--- config.mk ---
export PLATFORM = asap7
export DESIGN_NAME = fetch_unit
export DESIGN_NICKNAME = d
export VERILOG_FILES = /design/src/rtl/fetch_unit_pkg.sv /design/src/rtl/fetch_unit_pc_reg.sv /design/src/rtl/fetch_unit.sv
export SDC_FILE = /design/constraint.sdc
export NUM_CORES = 1
export LEC_CHECK = 0
export ABC_AREA = 1
export BUFFER_PORTS_ARGS = -buffer_cell BUFx4_ASAP7_75t_R
export CAP_MARGIN = 20
export CORE_MARGIN = 1.2
export CORE_UTILIZATION = 29
export CORNER = TC
export DETAILED_ROUTE_END_ITERATION = 12
export PLACE_DENSITY = 0.62
export SLEW_MARGIN = 20
export SYNTH_ARGS = -nofsm -noshare
export SYNTH_HDL_FRONTEND = slang
export SYNTH_HIERARCHICAL = 1
export SYNTH_MINIMUM_KEEP_SIZE = 0
export SYNTH_SLANG_ARGS = --single-unit
export TNS_END_PERCENT = 100
--- constraint.sdc ---
# times in ps, capacitances in fF
create_clock -name Clock -period 253 [get_ports Clock]
set_input_delay 25.3 -clock Clock [delete_from_list [all_inputs] [get_ports Clock]]
set_output_delay 25.3 -clock Clock [all_outputs]
set_load 5 [all_outputs]
--- src/rtl/fetch_unit_pkg.sv ---
// Shared widths, constants and FSM encoding for the fetch stage of the
// two-accumulator 8-bit core.
package fetch_unit_pkg;

  localparam int ADDR_W  = 10;
  localparam int INSTR_W = 16;

  localparam logic [INSTR_W-1:0] NOP_INSTR = 16'h0000;

  typedef enum logic [1:0] {
    S_RESET = 2'd0,
    S_FETCH = 2'd1,
    S_HOLD  = 2'd2
  } fetchState_t;

endpackage

--- src/rtl/fetch_unit_pc_reg.sv ---
// Program counter: synchronous reset, absolute load and wrapping increment.
module pc_reg
  import fetch_unit_pkg::*;
#(
  parameter logic [ADDR_W-1:0] RESET_PC = '0
) (
  input  logic              Clock,
  input  logic              Reset,
  input  logic              load,
  input  logic [ADDR_W-1:0] loadValue,
  input  logic              incr,
  output logic [ADDR_W-1:0] pc
);

  // A load always beats an increment so a redirect never advances past its target.
  always_ff @(posedge Clock) begin
    if (Reset) begin
      pc <= RESET_PC;
    end else if (load) begin
      pc <= loadValue;
    end else if (incr) begin
      pc <= pc + ADDR_W'(1);
    end
  end

endmodule

--- src/rtl/fetch_unit.sv ---
// Instruction fetch stage: owns the PC, handshakes with the instruction ROM and
// squashes the in-flight instruction when the decoder redirects.
module fetch_unit
  import fetch_unit_pkg::*;
#(
  parameter logic [ADDR_W-1:0] RESET_PC = '0
) (
  input  logic               Clock,
  input  logic               Reset,
  input  logic               iBranch_taken,
  input  logic               iJumpTaken,
  input  logic [ADDR_W-1:0]  iBranch_dir,
  input  logic               iStall,
  input  logic [INSTR_W-1:0] iMem_data,
  input  logic               iMem_ready,
  output logic               oMem_req,
  output logic [ADDR_W-1:0]  oMem_addr,
  output logic [INSTR_W-1:0] oInstruction,
  output logic               oInstr_valid,
  output logic [ADDR_W-1:0]  oPC
);

  fetchState_t       state;
  fetchState_t       nextState;
  logic [ADDR_W-1:0] pc;
  logic              redirect;
  logic              takeRedirect;
  logic              fetchDone;

  assign redirect     = iBranch_taken | iJumpTaken;
  assign takeRedirect = redirect && (state != S_RESET);
  assign fetchDone    = (state == S_FETCH) && iMem_ready && !redirect;

  pc_reg #(
    .RESET_PC(RESET_PC)
  ) uPcReg (
    .Clock    (Clock),
    .Reset    (Reset),
    .load     (takeRedirect),
    .loadValue(iBranch_dir),
    .incr     (fetchDone),
    .pc       (pc)
  );

  always_ff @(posedge Clock) begin
    if (Reset) begin
      state <= S_RESET;
    end else begin
      state <= nextState;
    end
  end

  // Redirect outranks both the ROM handshake and a downstream stall.
  always_comb begin
    nextState = state;
    case (state)
      S_RESET: nextState = S_FETCH;
      S_FETCH: begin
        if (redirect) begin
          nextState = S_FETCH;
        end else if (iMem_ready) begin
          nextState = S_HOLD;
        end
      end
      S_HOLD: begin
        if (redirect || !iStall) begin
          nextState = S_FETCH;
        end
      end
      default: nextState = S_RESET;
    endcase
  end

  always_comb begin
    oMem_req  = (state == S_FETCH);
    oMem_addr = pc;
  end

  // Issued instruction stays up only while held in S_HOLD; otherwise decoder sees a NOP.
  always_ff @(posedge Clock) begin
    if (Reset) begin
      oInstruction <= NOP_INSTR;
      oInstr_valid <= 1'b0;
      oPC          <= RESET_PC;
    end else if (takeRedirect) begin
      oInstruction <= NOP_INSTR;
      oInstr_valid <= 1'b0;
    end else if (fetchDone) begin
      oInstruction <= iMem_data;
      oInstr_valid <= 1'b1;
      oPC          <= pc;
    end else if ((state == S_HOLD) && !iStall) begin
      oInstruction <= NOP_INSTR;
      oInstr_valid <= 1'b0;
    end
  end

endmodule

==> flow_summary.ini <==
[clocking]
post-cts-setup-buffer-count = 0
cts_buffers = 5
clockBufferDepth = 2
clk_pin_slew_ps = 39
clock_sinks = 39
cts_tree = done
cts_root_buf = BUFx2
clk_latency_ps = 55
cts-htree-levels = 2

[die]
die-width_um = 12.7
die_h_um = 12.7
num_rows = 37
coreArea_um2 = 102
start_util = 0.301
dieArea_um2 = 161
io_pins = 70

[global_routing]
track_usage = 0.0502
busiest_layer = M2
gr-usage-m4 = 0.0279
grt_use_m2 = 0.115
grt-ovfl-total = 0
grt_max_degree = 24
use_m3 = 0.0866
grt_pass1_wl_um = 1050
grt_pass1_vias = 2234

[synth]
synth_cell_types = 28
yosys_warnings = 33
synth_nets = 266
syn_area_um2 = 30.7
seq_area_frac_synth = 0.370
syn_inst = 234
syn_avg_cell_area_um2 = 0.131
ys_seq_elements = 39

[sta]
finalClockSkew_ps = 5.99
rsz0062_at_grt = false
max_slew.worst_pin.slew_ps = 89.0
slew_headroom = 0.722
max_freq_mhz = 4120
slew_violations = 0
period_minus_slack_ps = 242
setup_viol = 0
hold_viol = 0
hold_ws_ps = 9.94
final.period_utilization = 0.958

[pwr]
power_density_nw_per_um2 = 9070
peakVddDrop_v = 0.00276
p_leak_uw = 0.0398
total_power_uw = 382

[detailed_routing]
vias = 2231
routed_wl_um = 641
drt_iter0_markers = 32
final_antenna_net_count = 0
drcViolationCount = 0
wl_per_cell_um = 1.58
drtPass1Iterations = 4
via_per_inst = 5.51

[cells_and_area]
multiInputGateArea_um2 = 16.2
nets = 362
largest_reg_flops = 16
seq_area_um2 = 11.4
n_antenna_cell = 0
layout-drive-gt1-share = 0.414
utilization = 0.413
syn_to_final_growth_pct = 37.3
layout.cells.non_filler = 405
fill_cells = 539
fin_area_um2 = 42.2

[critical_path]
cp-end-kind = flip-flop
reg2regPathDepth = 6
required_ps = 291
rr_startpoint = state[1]
r2r-end = oPC[3]
worstSetupPathType = flip-flop to flip-flop
crit_fanout = 23
arrival_ps = 281
crit_start = state[1]
r2r_setup_slack_ps = 11
cp-start-kind = flip-flop

[outcome]
status = finished clean

[placed_design]
dp_cells = 375
hpwl_um = 506
portBuffers = 69
place_area_um2 = 39.9
place.gp.congestion = 0.545

[hold_path]
hold_path_end = uPcReg/pc[5]
min_path_type = input pin to flip-flop
hold_start = iBranch_dir[5]
holdPathStages = 3

[flow_run]
cap_violations = 0
metal layers:
metal / share of wire / routed length (um)
M5: 0.051 / 33
M4: 0.098 / 63
M7: 0 / 0
M3: 0.44 / 280
M6: 0 / 0
M2: 0.41 / 264
placed cells by master (no fill, tap or decap):
cell / netlist / final
INVx1: 44 / 43
OA211x2: 1 / 1
INVx2: 2 / 2
BUFx4: 0 / 69
AND2x2: 2 / 2
NAND3x2: 1 / 1
INVx4: 1 / 1
NOR2x2: 5 / 8
XOR2x1: 1 / 1
BUFx2: 2 / 28
NAND2x2: 2 / 2
XOR2x2: 2 / 2
NOR2x1: 7 / 4
BUFx3: 5 / 6
AOI22x1: 1 / 1
DFFHQNx1: 39 / 39
BUFx6f: 1 / 3
OAI21x1: 15 / 15
AND3x1: 4 / 4
OR4x1: 1 / 1
AO21x1: 4 / 4
INVx5: 0 / 1
AO22x1: 4 / 4
AOI21x1: 34 / 34
BUFx4f: 2 / 2
NAND3x1: 18 / 18
OR3x1: 2 / 2
OA21x2: 9 / 9
NAND2x1: 24 / 24
synthesized netlist by cell type:
master / n / share of area
AND2x2: 2 / 0.0057
AND3x1: 4 / 0.011
AO21x1: 4 / 0.011
AO22x1: 4 / 0.017
AOI21x1: 34 / 0.13
AOI22x1: 1 / 0.0047
BUFx12f: 1 / 0.0085
BUFx2: 2 / 0.0047
BUFx3: 5 / 0.014
BUFx4f: 2 / 0.0076
BUFx6f: 1 / 0.0047
DFFHQNx1: 39 / 0.37
INVx1: 44 / 0.063
INVx2: 2 / 0.0038
INVx4: 1 / 0.0028
NAND2x1: 24 / 0.068
NAND2x2: 2 / 0.0095
NAND3x1: 18 / 0.094
NAND3x2: 1 / 0.0095
NOR2x1: 7 / 0.020
NOR2x2: 5 / 0.024
OA211x2: 1 / 0.0038
OA21x2: 9 / 0.030
OAI21x1: 15 / 0.057
OR3x1: 2 / 0.0057
OR4x1: 1 / 0.0033
XOR2x1: 1 / 0.0057
XOR2x2: 2 / 0.010
kinds of logic after synthesis:
kind of cell           Yosys count  synth area share
buffers and inverters           58             0.109
AND/OR/NAND/NOR                 66             0.251
AO/OA/AOI/OAI                   68             0.253
flip-flops                      39             0.370
XOR/XNOR                         3            0.0161
worst max path at each step:
| stage | to | slack, ps |
|---|---|---|
| 2_1_floorplan | uPcReg/pc[5] | -15 |
| 3_3_place_gp | oPC[2] | 18 |
| 3_5_place_dp | uPcReg/pc[0] | 15 |
| 4_1_cts | oPC[2] | 12 |
| 5_1_grt | oPC[3] | 0.4 |
| 6_report | oPC[3] | 11 |
final cells by class:
class	count	area share
clock buffer	8	0.0159
inverter	47	0.0519
multi-input combinational	137	0.383
sequential	39	0.270
tap	74	0.0512
timing repair buffer	100	0.228
report_power, final:
group | total [uW] | internal (uW) | switching (uW)
sequential | 195 | 189 | 5.75
clock | 98.7 | 38.3 | 60.4
combinational | 88.6 | 41.6 | 47.0
total | 382 | 269 | 113
worst max-delay path, stage by stage (launching register included):
cell and delay [ps]:
DFFHQNx1 66, INVx2 21, NOR2x2 18, NAND3x2 25
BUFx3 53, OAI21x1 21, AOI21x1 15
repair_timing:
action	in CTS	in global routing
endpoints found under the hold margin	21	1
endpoints found under the setup margin	0	0
gates resized for setup	0	0
hold buffers	21	1
metrics by stage:
step / TNS (ps) / setup WS [ps]
5_1_grt: 0 / 0.385
4_1_cts: 0 / 12.2
6_report: 0 / 10.5
3_3_place_gp: 0 / 18.1
2_1_floorplan: -58.7 / -14.6
3_5_place_dp: 0 / 15.2
Power figures use the tool's default switching activity.
